Note: the PDK is modified. The flow below ran on ASAP7 with modified .lib files, in which the cells' delays, pin capacitances and power were randomly rescaled. The results are therefore not those of the original ASAP7. The other PDK files (.lef, .gds, wire RC) are unchanged.

==> config.mk <==
export PLATFORM = asap7
export DESIGN_NAME = memory_arbiter
export DESIGN_NICKNAME = d
export VERILOG_FILES = /design/src/rtl/memory_arbiter_pkg.sv /design/src/rtl/memory_arbiter_grant.sv /design/src/rtl/memory_arbiter.sv
export SDC_FILE = /design/constraint.sdc
export NUM_CORES = 1
export LEC_CHECK = 0
export BUFFER_PORTS_ARGS = -buffer_cell BUFx4_ASAP7_75t_R
export CELL_PAD_IN_SITES_DETAIL_PLACEMENT = 0
export CELL_PAD_IN_SITES_GLOBAL_PLACEMENT = 1
export CORE_MARGIN = 3
export CORE_UTILIZATION = 34
export CORNER = WC
export DETAILED_ROUTE_END_ITERATION = 12
export GPL_ROUTABILITY_DRIVEN = 0
export PLACE_DENSITY_LB_ADDON = 0.1
export SLEW_MARGIN = 20
export SYNTH_ARGS = -nofsm -noshare
export SYNTH_HDL_FRONTEND = slang
export SYNTH_SLANG_ARGS = --single-unit
export WC_NLDM_LIB_FILES = /design/modified/asap7sc7p5t_AO_RVT_SS_nldm_211120.lib /design/modified/asap7sc7p5t_INVBUF_RVT_SS_nldm_220122.lib /design/modified/asap7sc7p5t_OA_RVT_SS_nldm_211120.lib /design/modified/asap7sc7p5t_SIMPLE_RVT_SS_nldm_211120.lib /design/modified/asap7sc7p5t_SEQ_RVT_SS_nldm_220123.lib
==> constraint.sdc <==
# times in ps, capacitances in fF
create_clock -name clk -period 800 [get_ports clk]
set_input_delay 240 -clock clk [delete_from_list [all_inputs] [get_ports clk]]
set_output_delay 240 -clock clk [all_outputs]
set_load 10 [all_outputs]
==> src/rtl/memory_arbiter_pkg.sv <==
// Shared types and defaults for the two-requester memory arbiter.
package memory_arbiter_pkg;

   localparam int unsigned DEF_MEM_WORDS    = 8192;
   localparam int unsigned DEF_STARVE_LIMIT = 4;
   localparam int unsigned ADDR_W           = 32;
   localparam int unsigned DATA_W           = 32;

   // Depth of the tag pipeline: one stage for the registered RAM drive,
   // one stage for the RAM's registered read.
   localparam int unsigned TAG_STAGES       = 2;

   // Which requester a memory slot belongs to.
   typedef enum logic [1:0] {
      OWNER_NONE = 2'd0,
      OWNER_IF   = 2'd1,
      OWNER_D    = 2'd2
   } owner_e;

   // Per-transaction record that travels alongside the RAM access.
   typedef struct packed {
      owner_e owner;   // requester to route the response to
      logic   wr;      // write: respond with zero data (acknowledge only)
      logic   err;     // address outside the RAM: respond with error, zero data
   } tag_t;

   localparam tag_t TAG_IDLE = '{owner: OWNER_NONE, wr: 1'b0, err: 1'b0};

   // True when a word address lies beyond the populated RAM.
   function automatic logic addr_oob(input logic [ADDR_W-1:0] a, input int unsigned words);
      return (a >= words);
   endfunction

endpackage

==> src/rtl/memory_arbiter_grant.sv <==
// Priority grant between instruction fetch and data requests.
// Data wins contention until fetch has watched STARVE_LIMIT data grants in a
// row while waiting; then fetch gets the next slot.
module memory_arbiter_grant
   import memory_arbiter_pkg::*;
#(
   parameter int unsigned STARVE_LIMIT = DEF_STARVE_LIMIT
)(
   input  logic   clk,
   input  logic   rst,
   input  logic   if_valid_i,
   input  logic   d_valid_i,
   output logic   if_grant_o,
   output logic   d_grant_o,
   output owner_e owner_o
);

   localparam int unsigned CNT_W = (STARVE_LIMIT > 0) ? $clog2(STARVE_LIMIT + 1) : 1;
   localparam logic [CNT_W-1:0] LIMIT = CNT_W'(STARVE_LIMIT);

   logic [CNT_W-1:0] starve_q;
   logic [CNT_W-1:0] starve_d;
   logic             starved;

   // Grants are purely combinational from the valids and the counter; nothing
   // is granted while reset is asserted.
   always_comb begin
      starved    = (starve_q == LIMIT);
      if_grant_o = 1'b0;
      d_grant_o  = 1'b0;
      owner_o    = OWNER_NONE;
      if (!rst) begin
         if (if_valid_i && (!d_valid_i || starved)) begin
            if_grant_o = 1'b1;
            owner_o    = OWNER_IF;
         end else if (d_valid_i) begin
            d_grant_o  = 1'b1;
            owner_o    = OWNER_D;
         end
      end
   end

   // Count data grants that happen while fetch is waiting; saturate at the limit.
   always_comb begin
      starve_d = starve_q;
      if (!if_valid_i || if_grant_o) begin
         starve_d = '0;
      end else if (d_grant_o && !starved) begin
         starve_d = starve_q + 1'b1;
      end
   end

   // Starvation counter register.
   always_ff @(posedge clk or posedge rst) begin
      if (rst) begin
         starve_q <= '0;
      end else begin
         starve_q <= starve_d;
      end
   end

endmodule

==> src/rtl/memory_arbiter.sv <==
// Arbitrates a fetch port and a data port onto one single-port RAM with a
// registered read. One access per cycle, fixed two-edge response latency,
// responses returned in acceptance order.
module memory_arbiter
   import memory_arbiter_pkg::*;
#(
   parameter int unsigned STARVE_LIMIT = DEF_STARVE_LIMIT,
   parameter int unsigned MEM_WORDS    = DEF_MEM_WORDS
)(
   input  logic              clk,
   input  logic              rst,
   // instruction fetch
   input  logic              if_req_valid,
   input  logic [ADDR_W-1:0] if_req_a,
   output logic              if_req_ready,
   output logic              if_rsp_valid,
   output logic [DATA_W-1:0] if_rsp_data,
   output logic              if_rsp_err,
   // data
   input  logic              d_req_valid,
   input  logic [ADDR_W-1:0] d_req_a,
   input  logic [DATA_W-1:0] d_req_din,
   input  logic              d_req_rw,
   output logic              d_req_ready,
   output logic              d_rsp_valid,
   output logic [DATA_W-1:0] d_rsp_data,
   output logic              d_rsp_err,
   // RAM
   output logic [ADDR_W-1:0] mem_a,
   output logic [DATA_W-1:0] mem_din,
   output logic              mem_rw,
   input  logic [DATA_W-1:0] mem_dout
);

   logic              if_grant;
   logic              d_grant;
   owner_e            grant_owner;

   logic [ADDR_W-1:0] req_a;
   logic              req_wr;
   logic              req_oob;
   tag_t              tag_d;
   tag_t              rsp_tag;
   logic              rsp_rd;

   logic [ADDR_W-1:0] mem_a_q;
   logic [ADDR_W-1:0] mem_a_d;
   logic [DATA_W-1:0] mem_din_q;
   logic [DATA_W-1:0] mem_din_d;
   logic              mem_rw_q;
   logic              mem_rw_d;

   memory_arbiter_grant #(
      .STARVE_LIMIT (STARVE_LIMIT)
   ) u_grant (
      .clk        (clk),
      .rst        (rst),
      .if_valid_i (if_req_valid),
      .d_valid_i  (d_req_valid),
      .if_grant_o (if_grant),
      .d_grant_o  (d_grant),
      .owner_o    (grant_owner)
   );

   assign if_req_ready = if_grant;
   assign d_req_ready  = d_grant;

   // Select the winning request, classify it and form the next RAM drive.
   // Out-of-range writes are demoted to no-ops so the RAM is never touched.
   always_comb begin
      req_a     = if_grant ? if_req_a : d_req_a;
      req_oob   = addr_oob(req_a, MEM_WORDS);
      req_wr    = d_grant && d_req_rw;
      tag_d     = TAG_IDLE;
      mem_a_d   = mem_a_q;
      mem_din_d = mem_din_q;
      mem_rw_d  = 1'b0;
      if (grant_owner != OWNER_NONE) begin
         tag_d    = '{owner: grant_owner, wr: req_wr, err: req_oob};
         mem_a_d  = req_a;
         mem_rw_d = req_wr && !req_oob;
         if (d_grant) begin
            mem_din_d = d_req_din;
         end
      end
   end

   // RAM drive registers; reset clears mem_rw so a pending write is cancelled.
   always_ff @(posedge clk or posedge rst) begin
      if (rst) begin
         mem_a_q   <= '0;
         mem_din_q <= '0;
         mem_rw_q  <= 1'b0;
      end else begin
         mem_a_q   <= mem_a_d;
         mem_din_q <= mem_din_d;
         mem_rw_q  <= mem_rw_d;
      end
   end

   assign mem_a   = mem_a_q;
   assign mem_din = mem_din_q;
   assign mem_rw  = mem_rw_q;

   // Tag pipeline: stage 0 aligns with the registered RAM drive, the last
   // stage aligns with the RAM's registered read data.
   for (genvar gi = 0; gi < TAG_STAGES; gi++) begin : g_tag
      tag_t stage_d;
      tag_t stage_q;
      if (gi == 0) begin : g_head
         assign stage_d = tag_d;
      end else begin : g_tail
         assign stage_d = g_tag[gi-1].stage_q;
      end
      // Advance the tag one stage per edge; reset drops in-flight transactions.
      always_ff @(posedge clk or posedge rst) begin
         if (rst) begin
            stage_q <= TAG_IDLE;
         end else begin
            stage_q <= stage_d;
         end
      end
   end

   assign rsp_tag = g_tag[TAG_STAGES-1].stage_q;

   // Route the response to its owner; the other port stays all-zero.
   always_comb begin
      rsp_rd       = (rsp_tag.owner != OWNER_NONE) && !rsp_tag.wr && !rsp_tag.err;
      if_rsp_valid = 1'b0;
      if_rsp_err   = 1'b0;
      if_rsp_data  = '0;
      d_rsp_valid  = 1'b0;
      d_rsp_err    = 1'b0;
      d_rsp_data   = '0;
      if (rsp_tag.owner == OWNER_IF) begin
         if_rsp_valid = 1'b1;
         if_rsp_err   = rsp_tag.err;
         if_rsp_data  = rsp_rd ? mem_dout : '0;
      end else if (rsp_tag.owner == OWNER_D) begin
         d_rsp_valid  = 1'b1;
         d_rsp_err    = rsp_tag.err;
         d_rsp_data   = rsp_rd ? mem_dout : '0;
      end
   end

endmodule
==> asap7_excerpts/config.mk <==
# From asap7/config.mk (excerpt)
# A value set with ?= is a default, which the design's own settings replace.
export DONT_USE_CELLS          = *x1p*_ASAP7* *xp*_ASAP7*
export DONT_USE_CELLS          += SDF* ICG*
export MIN_ROUTING_LAYER       ?= M2
export MIN_CLK_ROUTING_LAYER   ?= M4
export MAX_ROUTING_LAYER       ?= M7
==> asap7_excerpts/tech.lef <==
# From asap7/lef/asap7_tech_1x_201209.lef (excerpt)
LAYER M1
  TYPE ROUTING ;
  DIRECTION VERTICAL ;
  PITCH 0.036 ;
  WIDTH 0.018 ;
END M1
LAYER M2
  TYPE ROUTING ;
  DIRECTION HORIZONTAL ;
  WIDTH 0.018 ;
  PITCH 0.045 0.036 ;
END M2
LAYER M3
  TYPE ROUTING ;
  DIRECTION VERTICAL ;
  PITCH 0.036 ;
  WIDTH 0.018 ;
END M3
LAYER M4
  TYPE ROUTING ;
  DIRECTION HORIZONTAL ;
  PITCH 0.048 ;
  WIDTH 0.024 ;
END M4
LAYER M5
  TYPE ROUTING ;
  DIRECTION VERTICAL ;
  PITCH 0.048 ;
  WIDTH 0.024 ;
END M5
LAYER M6
  TYPE ROUTING ;
  DIRECTION HORIZONTAL ;
  PITCH 0.064 ;
  WIDTH 0.032 ;
END M6
LAYER M7
  TYPE ROUTING ;
  DIRECTION VERTICAL ;
  PITCH 0.064 ;
  WIDTH 0.032 ;
  TYPE ROUTING ;
  DIRECTION VERTICAL ;
END M7
# From asap7/lef/asap7sc7p5t_28_R_1x_220121a.lef (excerpt)
SITE asap7sc7p5t
  CLASS CORE ;
  SIZE 0.054 BY 0.270 ;
END asap7sc7p5t
==> asap7_excerpts/setRC.tcl <==
# From asap7/setRC.tcl (excerpt)
# Resistance in kohm and capacitance in fF, per um of wire. Final timing uses extracted values instead.
set_layer_rc -layer M2 -resistance 4.62311E-02 -capacitance 1.84542E-01
set_layer_rc -layer M3 -resistance 3.63251E-02 -capacitance 1.53955E-01
set_layer_rc -layer M4 -resistance 2.03083E-02 -capacitance 1.89434E-01
set_layer_rc -layer M5 -resistance 1.93005E-02 -capacitance 1.71593E-01
set_layer_rc -layer M6 -resistance 1.18619E-02 -capacitance 1.76146E-01
set_layer_rc -layer M7 -resistance 1.25311E-02 -capacitance 1.47030E-01
set_wire_rc -signal -resistance 3.23151E-02 -capacitance 1.73323E-01
set_wire_rc -clock -resistance 5.13971E-02 -capacitance 1.44549E-01
==> asap7_excerpts/modified/cells.lib <==
/* modified .lib: these are not the original PDK's values */
/* Excerpt of the modified library that the flow read. Cells: for some kinds of gate, the type with
   the most instances after synthesis of the first run. It also covers part of the worst setup path
   after synthesis of the first run. Some of that path's arcs have their delay table, with only the
   index points near the path's slews and loads. Further tables are examples, with their first few
   index points only. Units and nominal conditions, the same in each file, are given once. Other
   cells, attributes and tables are omitted. */
/* /design/modified/asap7sc7p5t_AO_RVT_SS_nldm_211120.lib (modified) */
library (asap7sc7p5t_AO_RVT_SS_nldm_211120) {
  delay_model : table_lookup;
  capacitive_load_unit (1,ff);
  leakage_power_unit : "1pW";
  time_unit : "1ps";
  voltage_unit : "1V";
  nom_voltage : 0.63;
  lu_table_template (delay_template_7x7_x1) {
    variable_1 : input_net_transition;
    variable_2 : total_output_net_capacitance;
  }
  cell (AO21x1_ASAP7_75t_R) {
    area : 0.08748;
    leakage_power () {
      value : 3414.52;
    }
    pin (Y) {
      direction : output;
      function : "(A1 * A2) + (B)";
      max_capacitance : 46.08;
      timing () {
        related_pin : "A1";
        timing_sense : positive_unate;
        timing_type : combinational;
        cell_rise (delay_template_7x7_x1) {
          index_1 ("5, 10, 20");
          index_2 ("0.72, 1.44");
          values ( \
            "21.5868, 26.1803", \
            "22.6914, 27.2877", \
            "24.828, 29.3942" \
          );
        }
      }
    }
    pin (A1) {
      direction : input;
      capacitance : 0.529941;
    }
    pin (A2) {
      direction : input;
      capacitance : 0.5441;
    }
    pin (B) {
      direction : input;
      capacitance : 0.545015;
    }
  }
}
/* /design/modified/asap7sc7p5t_INVBUF_RVT_SS_nldm_220122.lib (modified) */
library (asap7sc7p5t_INVBUF_RVT_SS_nldm_211120) {
  lu_table_template (delay_template_7x7_x1) {
    variable_1 : input_net_transition;
    variable_2 : total_output_net_capacitance;
  }
  cell (BUFx2_ASAP7_75t_R) {
    area : 0.0729;
    leakage_power () {
      value : 3356.9;
    }
    pin (Y) {
      direction : output;
      function : "A";
      max_capacitance : 92.16;
      timing () {
        related_pin : "A";
        timing_sense : positive_unate;
        timing_type : combinational;
        cell_rise (delay_template_7x7_x1) {
          index_1 ("20, 40, 80, 160");
          index_2 ("2.88, 5.76, 11.52, 23.04");
          values ( \
            "30.5982, 39.0107, 55.2711, 87.462", \
            "36.5364, 44.9567, 61.1441, 93.3432", \
            "45.5328, 54.0634, 70.3649, 102.458", \
            "58.0349, 66.6304, 83.0302, 115.117" \
          );
        }
      }
    }
    pin (A) {
      direction : input;
      capacitance : 0.49637;
    }
  }
  cell (INVx1_ASAP7_75t_R) {
    area : 0.04374;
    leakage_power () {
      value : 1322.39;
    }
    pin (Y) {
      direction : output;
      function : "!A";
      max_capacitance : 46.08;
    }
    pin (A) {
      direction : input;
      capacitance : 0.491951;
    }
  }
  cell (INVx2_ASAP7_75t_R) {
    area : 0.05832;
    pin (Y) {
      direction : output;
      function : "!A";
      max_capacitance : 92.16;
      timing () {
        related_pin : "A";
        timing_sense : negative_unate;
        timing_type : combinational;
        cell_rise (delay_template_7x7_x1) {
          index_1 ("5, 10");
          index_2 ("23.04, 46.08, 92.16");
          values ( \
            "45.5334, 88.2725, 173.718", \
            "46.5509, 89.2614, 174.709" \
          );
        }
      }
    }
    pin (A) {
      direction : input;
      capacitance : 0.942956;
    }
  }
}
/* /design/modified/asap7sc7p5t_OA_RVT_SS_nldm_211120.lib (modified) */
library (asap7sc7p5t_OA_RVT_SS_nldm_211120) {
  lu_table_template (delay_template_7x7_x1) {
    variable_1 : input_net_transition;
    variable_2 : total_output_net_capacitance;
  }
  power_lut_template (power_template_7x7_x1) {
    variable_1 : input_transition_time;
    variable_2 : total_output_net_capacitance;
  }
  cell (OA21x2_ASAP7_75t_R) {
    area : 0.10206;
    leakage_power () {
      value : 5390.67;
    }
    pin (Y) {
      direction : output;
      function : "(A1 * B) + (A2 * B)";
      max_capacitance : 92.16;
      timing () {
        related_pin : "A1";
        timing_sense : positive_unate;
        timing_type : combinational;
        cell_rise (delay_template_7x7_x1) {
          index_1 ("5, 10, 20");
          index_2 ("1.44, 2.88, 5.76");
          values ( \
            "16.6085, 19.7997, 25.3696", \
            "17.4506, 20.6462, 26.218", \
            "19.3494, 22.5298, 28.1057" \
          );
        }
      }
      internal_power () {
        related_pin : "B";
        when : "(!A1 * A2)";
        rise_power (power_template_7x7_x1) {
          index_1 ("5, 10");
          index_2 ("1.44, 2.88, 5.76");
          values ( \
            "0.10737, 0.112087, 0.116481", \
            "0.105868, 0.110418, 0.114889" \
          );
        }
      }
    }
    pin (A1) {
      direction : input;
      capacitance : 0.523265;
    }
    pin (A2) {
      direction : input;
      capacitance : 0.553782;
    }
    pin (B) {
      direction : input;
      capacitance : 0.54224;
    }
  }
}
/* /design/modified/asap7sc7p5t_SIMPLE_RVT_SS_nldm_211120.lib (modified) */
library (asap7sc7p5t_SIMPLE_RVT_SS_nldm_211120) {
  lu_table_template (delay_template_7x7_x1) {
    variable_1 : input_net_transition;
    variable_2 : total_output_net_capacitance;
  }
  power_lut_template (power_template_7x7_x1) {
    variable_1 : input_transition_time;
    variable_2 : total_output_net_capacitance;
  }
  cell (AND2x2_ASAP7_75t_R) {
    area : 0.08748;
    leakage_power () {
      value : 3749.04;
    }
    pin (Y) {
      direction : output;
      function : "(A * B)";
      max_capacitance : 92.16;
      timing () {
        related_pin : "A";
        timing_sense : positive_unate;
        timing_type : combinational;
        cell_rise (delay_template_7x7_x1) {
          index_1 ("5, 10");
          index_2 ("1.44, 2.88, 5.76");
          values ( \
            "21.532, 25.8494, 33.4537", \
            "22.6171, 26.9323, 34.5419" \
          );
        }
      }
      internal_power () {
        related_pin : "B";
        rise_power (power_template_7x7_x1) {
          index_1 ("5, 10");
          index_2 ("1.44, 2.88");
          values ( \
            "0.124963, 0.130408", \
            "0.123435, 0.128519" \
          );
        }
      }
    }
    pin (A) {
      direction : input;
      capacitance : 0.438546;
    }
    pin (B) {
      direction : input;
      capacitance : 0.48058;
    }
  }
  cell (NAND2x1_ASAP7_75t_R) {
    area : 0.08748;
    leakage_power () {
      value : 1448.26;
    }
    pin (Y) {
      direction : output;
      function : "(!A) + (!B)";
      max_capacitance : 46.08;
      timing () {
        related_pin : "B";
        timing_sense : negative_unate;
        timing_type : combinational;
        cell_fall (delay_template_7x7_x1) {
          index_1 ("160, 320");
          index_2 ("0.72, 1.44");
          values ( \
            "27.238, 36.5105", \
            "33.264, 45.9056" \
          );
        }
      }
    }
    pin (A) {
      direction : input;
      capacitance : 1.11913;
    }
    pin (B) {
      direction : input;
      capacitance : 1.11858;
    }
  }
  cell (NOR2x1_ASAP7_75t_R) {
    area : 0.08748;
    leakage_power () {
      value : 1947.64;
    }
    pin (Y) {
      direction : output;
      function : "(!A * !B)";
      max_capacitance : 46.08;
      timing () {
        related_pin : "A";
        timing_sense : negative_unate;
        timing_type : combinational;
        cell_rise (delay_template_7x7_x1) {
          index_1 ("40, 80");
          index_2 ("2.88, 5.76, 11.52");
          values ( \
            "25.9935, 38.6862, 63.8669", \
            "31.5055, 45.5537, 70.9099" \
          );
        }
      }
    }
    pin (A) {
      direction : input;
      capacitance : 0.930803;
    }
    pin (B) {
      direction : input;
      capacitance : 0.946097;
    }
  }
  cell (OR3x1_ASAP7_75t_R) {
    area : 0.08748;
    leakage_power () {
      value : 2703.91;
    }
    pin (Y) {
      direction : output;
      function : "(A) + (B) + (C)";
      max_capacitance : 46.08;
      timing () {
        related_pin : "A";
        timing_sense : positive_unate;
        timing_type : combinational;
        cell_rise (delay_template_7x7_x1) {
          index_1 ("5, 10");
          index_2 ("0.72, 1.44, 2.88");
          values ( \
            "18.0958, 22.68, 31.4645", \
            "19.7362, 24.3431, 33.1689" \
          );
        }
      }
    }
    pin (A) {
      direction : input;
      capacitance : 0.46131;
    }
    pin (B) {
      direction : input;
      capacitance : 0.429159;
    }
    pin (C) {
      direction : input;
      capacitance : 0.429596;
    }
  }
  cell (TIEHIx1_ASAP7_75t_R) {
    area : 0.04374;
    leakage_power () {
      value : 2.1329;
    }
    pin (H) {
      direction : output;
      function : "1";
    }
  }
  cell (XOR2x2_ASAP7_75t_R) {
    area : 0.16038;
    leakage_power () {
      value : 6780.55;
    }
    pin (Y) {
      direction : output;
      function : "(A * !B) + (!A * B)";
      max_capacitance : 92.16;
      timing () {
        related_pin : "A";
        timing_sense : positive_unate;
        timing_type : combinational;
        when : "!B";
        cell_rise (delay_template_7x7_x1) {
          index_1 ("5, 10");
          index_2 ("1.44, 2.88, 5.76");
          values ( \
            "30.1288, 35.6977, 45.2928", \
            "31.4573, 37.0143, 46.6026" \
          );
        }
      }
    }
    pin (A) {
      direction : input;
      capacitance : 0.915035;
    }
    pin (B) {
      direction : input;
      capacitance : 0.973248;
    }
  }
}
/* /design/modified/asap7sc7p5t_SEQ_RVT_SS_nldm_220123.lib (modified) */
library (asap7sc7p5t_SEQ_RVT_SS_nldm_220123) {
  lu_table_template (delay_template_7x7) {
    variable_1 : input_net_transition;
    variable_2 : total_output_net_capacitance;
  }
  power_lut_template (passive_power_template_7x1) {
    variable_1 : input_transition_time;
  }
  cell (DFFASRHQNx1_ASAP7_75t_R) {
    area : 0.37908;
    leakage_power () {
      value : 7287.99;
    }
    pin (QN) {
      direction : output;
      function : "IQN";
      max_capacitance : 46.08;
      timing () {
        related_pin : "CLK";
        timing_sense : non_unate;
        timing_type : rising_edge;
        cell_rise (delay_template_7x7) {
          index_1 ("5, 10, 20");
          index_2 ("0.72, 1.44, 2.88");
          values ( \
            "46.7549, 51.796, 60.1551", \
            "47.8969, 52.9471, 61.3039", \
            "50.2023, 55.2573, 63.6151" \
          );
        }
      }
    }
    pin (CLK) {
      direction : input;
      capacitance : 0.394924;
      internal_power () {
        when : "(!D * !RESETN * !SETN * !QN)";
        rise_power (passive_power_template_7x1) {
          index_1 ("5, 10, 20");
          values ( \
            "0.188919, 0.187519, 0.185303" \
          );
        }
      }
    }
    pin (D) {
      direction : input;
      capacitance : 0.480308;
    }
    pin (RESETN) {
      direction : input;
      capacitance : 0.640663;
    }
    pin (SETN) {
      direction : input;
      capacitance : 0.934033;
    }
    ff (IQN,IQNN) {
      clear : "!SETN";
      clocked_on : "CLK";
      next_state : "!D";
      preset : "!RESETN";
    }
  }
}
(results with the modified .lib)
The excerpt's cells in the synthesized netlist of the first run
{"cell": "DFFASRHQNx1", "count": 76, "total_area_um2": 28.810}
{"cell": "INVx1", "count": 76, "total_area_um2": 3.324}
{"cell": "AND2x2", "count": 72, "total_area_um2": 6.299}
{"cell": "OA21x2", "count": 71, "total_area_um2": 7.246}
{"cell": "OR3x1", "count": 66, "total_area_um2": 5.774}
{"cell": "BUFx2", "count": 34, "total_area_um2": 2.479}
{"cell": "AO21x1", "count": 16, "total_area_um2": 1.400}
{"cell": "NAND2x1", "count": 4, "total_area_um2": 0.350}
{"cell": "XOR2x2", "count": 2, "total_area_um2": 0.321}
{"cell": "NOR2x1", "count": 2, "total_area_um2": 0.175}
{"cell": "INVx2", "count": 1, "total_area_um2": 0.058}
{"cell": "TIEHIx1", "count": 1, "total_area_um2": 0.044}
{"cell": "other types (11)", "count": 43, "total_area_um2": 4.666}
{"cell": "total", "count": 464, "total_area_um2": 60.944}

Worst setup path after synthesis of the first run, arc by arc
OpenSTA, ideal clock, no wires.
{"block": "synth_launch", "path_kind": "input port to output port", "port_arrival_ps": 240.0}
{"cell": "INVx2", "pins": "A->Y", "edge_in_out": "fall->rise", "in_slew_ps": 0.0, "load_fF": 53.39, "arc_delay_ps": 100.8}
{"cell": "NAND2x1", "pins": "B->Y", "edge_in_out": "rise->fall", "in_slew_ps": 220.4, "load_fF": 1.43, "arc_delay_ps": 39.9}
{"cell": "NOR2x1", "pins": "A->Y", "edge_in_out": "fall->rise", "in_slew_ps": 54.3, "load_fF": 3.63, "arc_delay_ps": 31.4}
{"cell": "BUFx2", "pins": "A->Y", "edge_in_out": "rise->rise", "in_slew_ps": 42.9, "load_fF": 5.42, "arc_delay_ps": 44.6}
{"cell": "BUFx2", "pins": "A->Y", "edge_in_out": "rise->rise", "in_slew_ps": 38.5, "load_fF": 15.46, "arc_delay_ps": 71.7}
{"block": "synth_path_end", "arrival_time_ps": 528.5, "required_time_ps": 560.0, "path_slack_ps": 31.5}

(results with the modified .lib)
==> impl_metrics.toml, run 1 <==
[pwr]
cellPowerDensity_nw_per_um2 = 2670
power.static_leakage_nw = 2260
peakVddDrop_mv = 0.844

[cts]
clock_root_buffer = "BUFx4_ASAP7_75t_R"
cts_resized = 0
cts.sink_count = 76
cts.htree.levels = 3
clk-insertion-delay-late_ps = 79
cts_post_setup_buffers_inserted = 0
postCtsHoldBufs = 0
cts.clk_slew.worst_paths_ps = 29
clock_path_buffers = 2
cts_buffer_count = 9
tritoncts = "built"

[detailed_routing]
drt_iter0_markers = 110
antenna_violating_nets_post_route = 0
remaining_drc_errors = 0
routed_wl_mm = 2.44
vias_after_detailed_routing = 5627
detailedRoute.firstPassIterationCount = 4
detail_route.wl_per_cell_um = 2.75
detail_route.vias_per_cell = 6.34

[status]
status = "complete, no violations"

[floorplan]
floorplan.core_area_um2 = 173
start_util_pct = 35.3
rows = 48
num_io_pins = 268
die_w_um = 19.4
chipHeight_um = 19.4
design.die.area_um2 = 376

[timing]
worst_slew_pin_slew_ps = 238
setup_tns_ps = 0
finalSetupViolations = 0
timing.max_slew.rel_slack_pct = 25.7
rsz0062_at_grt = "false"
final-hold-violation-count = 0
timing.final.max_slew_violations = 0
max_clock_freq_ghz = 1.51
final.setup.worst_slack_ps = 139
final_period_minus_worst_setup_slack_ps = 661
final_min_period_over_clock_period_pct = 82.6
finClkSkew_ps = 5.63

[synth]
synth_warnings = 1
syn-mean-instance-area_um2 = 0.131
post_synth_instance_area_um2 = 60.9
synth-seq-area-share_pct = 47.3
synthDistinctLibCells = 23
ys_seq_elements = 76
post_synth_inst_count = 464

[layout]
layout-drive-gt1-share_pct = 55.1
final_common_cell = "BUFx4_ASAP7_75t_R"
nFillCells = 936
area_occupied_by_multi_input_gates_um2 = 26.2
area.sequential_um2 = 28.8
diode_insertion_count_for_antenna_repair = 0
design.final.nets = 921
most-common-layout-cells = "BUFx4_ASAP7_75t_R, INVx1_ASAP7_75t_R, DFFASRHQNx1_ASAP7_75t_R, TIEHIx1_ASAP7_75t_R, AND2x2_ASAP7_75t_R"
area_growth_pct = 54.0

[placed_design]
buffer_ports.inserted = 267
pre_cts_ws_ps = 140
dp_hpwl_mm = 2.02

[hold_path]
min_path_type = "flip-flop to flip-flop"
hp-start = "g_tag[0].stage_q[3]"
hold_path_end = "g_tag[1].stage_q[3]"
worstHoldPathCells = 1

[job]
maxCapViolCount = 0

[worst_setup_path]
worstReg2RegStart = "u_grant.starve_q[0]"
cp_data_required_time_ps = 560
r2r_end = "mem_a[8]"
timing.critical_path.arrival_ps = 421
timing.reg2reg.worst_path_depth = 5
reg2reg_setup_slack_ps = 434
critPathKind = "input port to output pin"
critPathMaxFanout = 21
worstSetupStartpointType = "input port"
setup_crit_end_kind = "output pin"

[global_routing]
grt_pass1_wl_mm = 3.48
grt_util_all_layers_pct = 7.60
global_route.overflow_total = 0
pin_count_of_the_biggest_net_entering_global_routing = 81
first_global_vias = 5238
-- worst max path at each step --
stage          start            to  slack (ps)  cells past startpoint
3_5_place_dp     rst  if_req_ready         140                      5
3_3_place_gp     rst  if_req_ready         142                      5
2_1_floorplan    rst   d_req_ready          32                      5
4_1_cts          rst  if_req_ready         140                      5
6_report         rst  if_req_ready         139                      5
5_1_grt          rst  if_req_ready         132                      5
-- critical path, cell delays in order --
cell	delay (ps)
BUFx4_ASAP7_75t_R	35
INVx2_ASAP7_75t_R	11
AND2x2_ASAP7_75t_R	51
AND2x2_ASAP7_75t_R	34
BUFx4_ASAP7_75t_R	45
-- where the power goes --
| part | internal, mW | switching (mW) | total (mW) |
|---|---|---|---|
| Sequential | 0.0769 | 0.00289 | 0.0801 |
| Clock | 0.0224 | 0.0288 | 0.0513 |
| Combinational | 0.0418 | 0.0757 | 0.119 |
-- cell families (layout without fill, tap and decap cells) --
group           Yosys count  count (layout)  synth area share, %
flops                    76              76                 47.3
xor+xnor                  2               2                0.526
other cells               1              76               0.0718
compound gates          107             107                 18.1
simple gates            167             167                 24.4
buf+inv                 111             363                 9.62
-- layer usage --
layer  vias up  GRT usage (%)  wire, um
M7           -              0         0
M6           0              0         0
M5           2           4.88       252
M4         147           6.36       414
M3         436           12.2       926
M2        2947           14.7       849
M1        2095              -         -
-- flip-flops by register name, indices dropped and copies added (netlist names) --
register          flops
g_tag.stage_q         8
mem_a                32
mem_din              32
mem_rw                1
u_grant.starve_q      3
-- through the flow --
stage / instances / total power [mW] / hold WS, ps / utilization, % / instance area [um^2]
after floorplan: 539 / 0.161 / 38.0 / - / 64.2
after global placement: 873 / 0.202 / 38.3 / 53.4 / 92.3
after detailed placement: 873 / 0.202 / 38.3 / 53.4 / 92.3
after CTS: 887 / 0.253 / 33.1 / 54.3 / 93.9
after global routing: 887 / 0.259 / 35.4 / 54.3 / 93.9
final: 887 / 0.251 / 34.3 / 54.3 / 93.9
-- cell usage after synthesis --
cell type                 n  area, um^2
AND3x1_ASAP7_75t_R        9       0.787
AND4x1_ASAP7_75t_R        1       0.102
INVx1_ASAP7_75t_R        76        3.32
AO22x2_ASAP7_75t_R        1       0.146
INVx2_ASAP7_75t_R         1      0.0583
AND2x4_ASAP7_75t_R        1       0.146
AO21x1_ASAP7_75t_R       16        1.40
AO22x1_ASAP7_75t_R        1       0.131
DFFASRHQNx1_ASAP7_75t_R  76        28.8
OR5x1_ASAP7_75t_R         3       0.350
NAND2x1_ASAP7_75t_R       4       0.350
OR2x2_ASAP7_75t_R         1      0.0875
OA211x2_ASAP7_75t_R       1       0.117
TIEHIx1_ASAP7_75t_R       1      0.0437
AO32x1_ASAP7_75t_R       15        1.75
OR3x1_ASAP7_75t_R        66        5.77
XOR2x2_ASAP7_75t_R        2       0.321
NOR2x1_ASAP7_75t_R        2       0.175
OA21x2_ASAP7_75t_R       71        7.25
OR4x1_ASAP7_75t_R         8       0.816
BUFx2_ASAP7_75t_R        34        2.48
AND2x2_ASAP7_75t_R       72        6.30
OAI21x1_ASAP7_75t_R       2       0.233
-- layout make-up --
cell class                      instances  share of cell area [%]
Sequential cell                        76                    30.7
Timing Repair Buffer                  272                    29.6
Multi-Input combinational cell        276                    27.9
Inverter                               77                    3.60
Tie cell                               76                    3.54
Tap cell                               96                    2.98
Clock buffer                           11                    1.41
Clock inverter                          3                   0.264
Power figures use the tool's default switching activity.
==> inputs of run 2 (changes only) <==
--- a/config.mk
+++ b/config.mk
@@ -9,7 +9,7 @@
 export CELL_PAD_IN_SITES_DETAIL_PLACEMENT = 0
 export CELL_PAD_IN_SITES_GLOBAL_PLACEMENT = 1
 export CORE_MARGIN = 3
-export CORE_UTILIZATION = 34
+export CORE_UTILIZATION = 31
 export CORNER = WC
 export DETAILED_ROUTE_END_ITERATION = 12
 export GPL_ROUTABILITY_DRIVEN = 0
==> constraint.sdc (replaced) <==
# times in ps, capacitances in fF
create_clock -name clk -period 600 [get_ports clk]
set_input_delay 180 -clock clk [delete_from_list [all_inputs] [get_ports clk]]
set_output_delay 180 -clock clk [all_outputs]
set_load 10 [all_outputs]
(results with the modified .lib)
==> run 2 against run 1 <==
Clock skew fell by 0.94 ps. First-iteration DRC count fell by 6.4%. Cell count rose by 1.5%. Largest cell class unchanged.
==> impl_metrics.toml, run 2 (synthesis gave the netlist of run 1 again) <==
[detailed_routing]
detailedRoute.firstPassIterationCount = 2
remaining_drc_errors = 0
detail_route.wl_per_cell_um = 2.75
drt_iter0_markers = 103
antenna_violating_nets_post_route = 0
detailroute.wirelength.m3_um = 935
detail_route.vias_per_cell = 6.25
vias_after_detailed_routing = 5629
drt-m2-wl_um = 856
routed_wl_mm = 2.47
m4WireLength_um = 406

[floorplan]
design.die.area_um2 = 401
rows = 51
chipHeight_um = 20.0
start_util_pct = 31.6
num_io_pins = 268
die_w_um = 20.0
floorplan.core_area_um2 = 193

[worst_setup_path]
timing.critical_path.arrival_ps = 343
slowest_stage = "DFFASRHQNx1_ASAP7_75t_R"
critPathKind = "flip-flop to output pin"
series_of_cell_instances_along_the_critical_path = "INVx1 -> AND2x2 -> AND3x1 -> BUFx3 -> AND2x2 -> BUFx4"
critPathMaxFanout = 32
critPathMostFrequentCell = "AND2x2_ASAP7_75t_R"
setup_crit_end_kind = "output pin"
critPathMaxStageDelay_ps = 62
cp_data_required_time_ps = 420
worstSetupStartpointType = "flip-flop"

[global_routing]
grt_util_all_layers_pct = 7.22
global_route.overflow_total = 0
grt_pass1_wl_mm = 3.52
first_global_vias = 5330
pin_count_of_the_biggest_net_entering_global_routing = 63

[timing]
rsz0062_at_grt = "false"
final-hold-violation-count = 0
setup_tns_ps = 0
worst_slew_pin_slew_ps = 227
final_min_period_over_clock_period_pct = 87.1
max_clock_freq_ghz = 1.91
finalSetupViolations = 0
timing.hold.ws_ps = 37.6
finClkSkew_ps = 4.70
timing.max_slew.rel_slack_pct = 29.0
final_period_minus_worst_setup_slack_ps = 523
timing.final.max_slew_violations = 0

[placed_design]
dp_hpwl_mm = 2.05
buffer_ports.inserted = 267
dpl-instance-area_um2 = 93.0

[cts]
cts.clk_slew.worst_paths_ps = 29
cts_resized = 0
cts.htree.levels = 3
cts_post_setup_buffers_inserted = 0
postCtsHoldBufs = 0
clk-insertion-delay-late_ps = 78
tritoncts = "built"
clock_path_buffers = 2
cts_buffer_count = 9
cts.sink_count = 76
clock_root_buffer = "BUFx4_ASAP7_75t_R"

[layout]
postLayoutCoreUtil_pct = 49.2
most-common-layout-cells = "BUFx4_ASAP7_75t_R, INVx1_ASAP7_75t_R, DFFASRHQNx1_ASAP7_75t_R, TIEHIx1_ASAP7_75t_R, AND2x2_ASAP7_75t_R"
nFillCells = 1065
post-route-cell-area_um2 = 94.7
layout-drive-gt1-share_pct = 55.5
area_growth_pct = 55.3
final_common_cell = "BUFx4_ASAP7_75t_R"
design.final.nets = 927
diode_insertion_count_for_antenna_repair = 0

[pwr]
peakVddDrop_mv = 0.893
cellPowerDensity_nw_per_um2 = 3550
power.static_leakage_nw = 2280

[status]
status = "complete, no violations"

[job]
maxCapViolCount = 0

[hold_path]
min_path_type = "flip-flop to flip-flop"
## run 2: changes by cell type in the layout (fill, tap and decap cells not counted)
cell / previous run / this run
INVx3_ASAP7_75t_R: 1 / 2
BUFx3_ASAP7_75t_R: 4 / 11
BUFx10_ASAP7_75t_R: 2 / 1
INVx2_ASAP7_75t_R: 1 / 0
BUFx6f_ASAP7_75t_R: 1 / 0
BUFx8_ASAP7_75t_R: 0 / 2
## run 2: final timing paths
| path | start | end | slack, ps | cells after the start |
|---|---|---|---|---|
| min in group asynchronous | rst | u_grant.starve_q[2] | 131 | 2 |
| hold reg to reg | g_tag[0].stage_q[0] | g_tag[1].stage_q[0] | 38 | 1 |
| hold / removal | g_tag[0].stage_q[0] | g_tag[1].stage_q[0] | 38 | 1 |
| max in group asynchronous | rst | mem_din[10] | 352 | 3 |
| setup / recovery | g_tag[1].stage_q[3] | d_rsp_data[1] | 77 | 6 |
| setup reg to reg | u_grant.starve_q[0] | g_tag[0].stage_q[0] | 234 | 5 |
## run 2: worst max-delay path, delay by kind of cell (launching register included)
| kind | cells | cell delay, ps |
|---|---|---|
| flip-flops | 1 | 62 |
| buffers and inverters | 3 | 110 |
| AND/OR/NAND/NOR | 3 | 85 |
## run 2: final cells by class
| cell class | instances | area [um^2] | area share, % |
|---|---|---|---|
| tie cells | 76 | 3.32 | 3.51 |
| clock inverters | 3 | 0.233 | 0.246 |
| flip-flops and latches | 76 | 28.8 | 30.4 |
| clock buffers | 12 | 1.47 | 1.56 |
| repair buffers | 278 | 28.2 | 29.8 |
| inverters | 77 | 3.41 | 3.60 |
| well taps | 102 | 2.97 | 3.14 |
| multi-input cells | 276 | 26.2 | 27.7 |
## run 2: through the flow
stage | total power, mW | setup WS [ps] | instances
global placement | 0.269 | 83.0 | 885
CTS | 0.340 | 73.4 | 900
detailed placement | 0.270 | 81.8 | 885
global route | 0.348 | 59.8 | 900
floorplan | 0.215 | 12.2 | 539
finish | 0.336 | 77.2 | 900
## run 2: where the power goes
group / switching (mW) / internal [mW] / leakage [nW] / total [mW]
combinational: 0.101 / 0.0559 / 1880 / 0.159
clock: 0.0375 / 0.0327 / 52.4 / 0.0703
sequential: 0.00392 / 0.102 / 346 / 0.107
## run 2: per-layer routing
metal / global-route usage (%) / vias to the layer above / share of wire (%)
M7: 0 / - / 0
M6: 0 / 0 / 0
M5: 4.96 / 2 / 11
M4: 5.87 / 140 / 16
M3: 11.6 / 421 / 38
M2: 13.8 / 2958 / 35
M1: - / 2108 / -
==> inputs of run 3 (changes only) <==
--- a/config.mk
+++ b/config.mk
@@ -8,7 +8,6 @@
 export BUFFER_PORTS_ARGS = -buffer_cell BUFx4_ASAP7_75t_R
 export CELL_PAD_IN_SITES_DETAIL_PLACEMENT = 0
 export CELL_PAD_IN_SITES_GLOBAL_PLACEMENT = 1
-export CORE_MARGIN = 3
 export CORE_UTILIZATION = 31
 export CORNER = WC
 export DETAILED_ROUTE_END_ITERATION = 12
(results with the modified .lib)
==> run 3 against run 2 <==
Register-to-register slack got worse by 9.5 ps. Power shrank 1.3%. Routed wire length decreased by 23%. Global-route usage increased by 1.6 points. Core utilization down 0.061 points. Clock-buffer cell count decreased by 1. Combinational power barely moved. Design area down 0.12%. Non-clock buffer count down 1. Sequential share of layout area is essentially flat. Sequential power is essentially flat. Critical path depth stayed put. Critical path type unchanged. Critical endpoint is now if_rsp_data[5].
==> impl_metrics.toml, run 3 (synthesis gave the netlist of run 1 again) <==
[status]
status = "complete, no violations"

[detailed_routing]
routed_wl_mm = 1.90
drt_iter0_markers = 88
antenna_violating_nets_post_route = 0
remaining_drc_errors = 0
detailedRoute.firstPassIterationCount = 4
vias_after_detailed_routing = 5576
detail_route.vias_per_cell = 6.20
detail_route.wl_per_cell_um = 2.11

[layout]
layout-drive-gt1-share_pct = 55.3
area_occupied_by_multi_input_gates_um2 = 26.2
nFillCells = 1092
post-route-cell-area_um2 = 94.6
diode_insertion_count_for_antenna_repair = 0
most-common-layout-cells = "BUFx4_ASAP7_75t_R, INVx1_ASAP7_75t_R, DFFASRHQNx1_ASAP7_75t_R, TIEHIx1_ASAP7_75t_R, AND2x2_ASAP7_75t_R"
design.final.nets = 926
final_common_cell = "BUFx4_ASAP7_75t_R"
area_growth_pct = 55.1
area.sequential_um2 = 28.8

[worst_setup_path]
timing.critical_path.arrival_ps = 343
worstSetupStartpointType = "flip-flop"
critPathMaxFanout = 32
setup_crit_end_kind = "output pin"
worstReg2RegStart = "u_grant.starve_q[0]"
critPathKind = "flip-flop to output pin"
cp_data_required_time_ps = 420
worst_setup_path_startpoint = "g_tag[1].stage_q[2]"

[placed_design]
dpl-instance-area_um2 = 92.9
dp_hpwl_mm = 1.49
buffer_ports.inserted = 267

[cts]
postCtsHoldBufs = 0
cts.htree.levels = 3
clock_path_buffers = 2
cts_resized = 0
cts_post_setup_buffers_inserted = 0
clock_root_buffer = "BUFx4_ASAP7_75t_R"
cts.clk_slew.worst_paths_ps = 29
clk-insertion-delay-late_ps = 79
cts_buffer_count = 9
cts.sink_count = 76
tritoncts = "built"

[timing]
max_clock_freq_ghz = 1.91
final_min_period_over_clock_period_pct = 87.2
final-hold-violation-count = 0
timing.max_slew.rel_slack_pct = 28.1
timing.final.max_slew_violations = 0
finClkSkew_ps = 4.84
worst_slew_pin_slew_ps = 230
setup_tns_ps = 0
rsz0062_at_grt = "false"
timing.hold.ws_ps = 32.7
finalSetupViolations = 0
final_period_minus_worst_setup_slack_ps = 523

[pwr]
power_share_of_the_sequential_group_pct = 32.2
sw_frac_of_total_pct = 42.8
switching_power_mw = 0.142
power.static_leakage_nw = 2280
clock_power_share_pct = 20.4
peakVddDrop_mv = 0.956
comb_power_share_pct = 47.4
cellPowerDensity_nw_per_um2 = 3510
cellInternalPower_mw = 0.187

[floorplan]
rows = 51
chipHeight_um = 16.0
num_io_pins = 268
die_w_um = 16.0
design.die.area_um2 = 257
start_util_pct = 31.6
floorplan.core_area_um2 = 193

[global_routing]
global_route.overflow_total = 0
first_global_vias = 5347
grt_util_all_layers_pct = 8.81
pin_count_of_the_biggest_net_entering_global_routing = 65
grt_pass1_wl_mm = 2.87

[job]
maxCapViolCount = 0

[hold_path]
min_path_type = "flip-flop to flip-flop"
hp-start = "g_tag[0].stage_q[3]"
==> run 3: changes by cell type in the layout (fill, tap and decap cells not counted) <==
cell,delta
BUFx3_ASAP7_75t_R,-2
INVx1_ASAP7_75t_R,+2
BUFx6f_ASAP7_75t_R,+1
BUFx8_ASAP7_75t_R,-1
==> run 3: layout make-up <==
type	instances	area share, %
Clock buffer	11	1.37
Clock inverter	5	0.339
Multi-Input combinational cell	276	27.7
Timing Repair Buffer	277	29.8
Tie cell	76	3.52
Tap cell	102	3.15
Inverter	77	3.61
Sequential cell	76	30.5
==> run 3: worst paths after layout <==
check | endpoint | slack (ps) | cells past startpoint
max | if_rsp_data[5] | 77 | 6
min | g_tag[1].stage_q[3] | 33 | 1
max reg2reg | g_tag[0].stage_q[0] | 224 | 5
min reg2reg | g_tag[1].stage_q[3] | 33 | 1
max in group asynchronous | mem_din[12] | 372 | 3
min in group asynchronous | u_grant.starve_q[2] | 129 | 2
==> run 3: power groups by stage <==
stage          Combinational, mW  Clock, mW  Sequential, mW
2_1_floorplan              0.106          0           0.108
3_3_place_gp               0.158          0           0.109
3_5_place_dp               0.158          0           0.109
4_1_cts                    0.158     0.0685           0.107
5_1_grt                    0.162     0.0726           0.107
6_report                   0.157     0.0675           0.107
==> run 3: critical path, cell delays in order (launching register included) <==
cell	delay, ps
DFFASRHQNx1_ASAP7_75t_R	62
INVx1_ASAP7_75t_R	12
AND2x2_ASAP7_75t_R	24
AND3x1_ASAP7_75t_R	27
BUFx3_ASAP7_75t_R	53
AND2x2_ASAP7_75t_R	36
BUFx4_ASAP7_75t_R	43
==> run 3: through the flow <==
step                instances  worst slack (ps)  util, %  total power, mW
global route              900              58.3     49.1            0.342
detailed placement        884              69.2     48.3            0.267
finish                    900              76.7     49.1            0.332
global placement          884              74.0     48.3            0.267
floorplan                 539              12.2        -            0.215
CTS                       900              72.8     49.1            0.334
==> run 3: per-layer routing <==
| metal | share of wire, % | wire length, um | global-route usage, % | vias to the layer above |
|---|---|---|---|---|
| M7 | 0 | 0 | 0 | - |
| M6 | 0 | 0 | 0 | 0 |
| M5 | 7.0 | 133 | 4.29 | 0 |
| M4 | 12 | 225 | 4.29 | 136 |
| M3 | 44 | 836 | 16.2 | 409 |
| M2 | 37 | 704 | 18.7 | 2924 |
| M1 | - | - | - | 2107 |
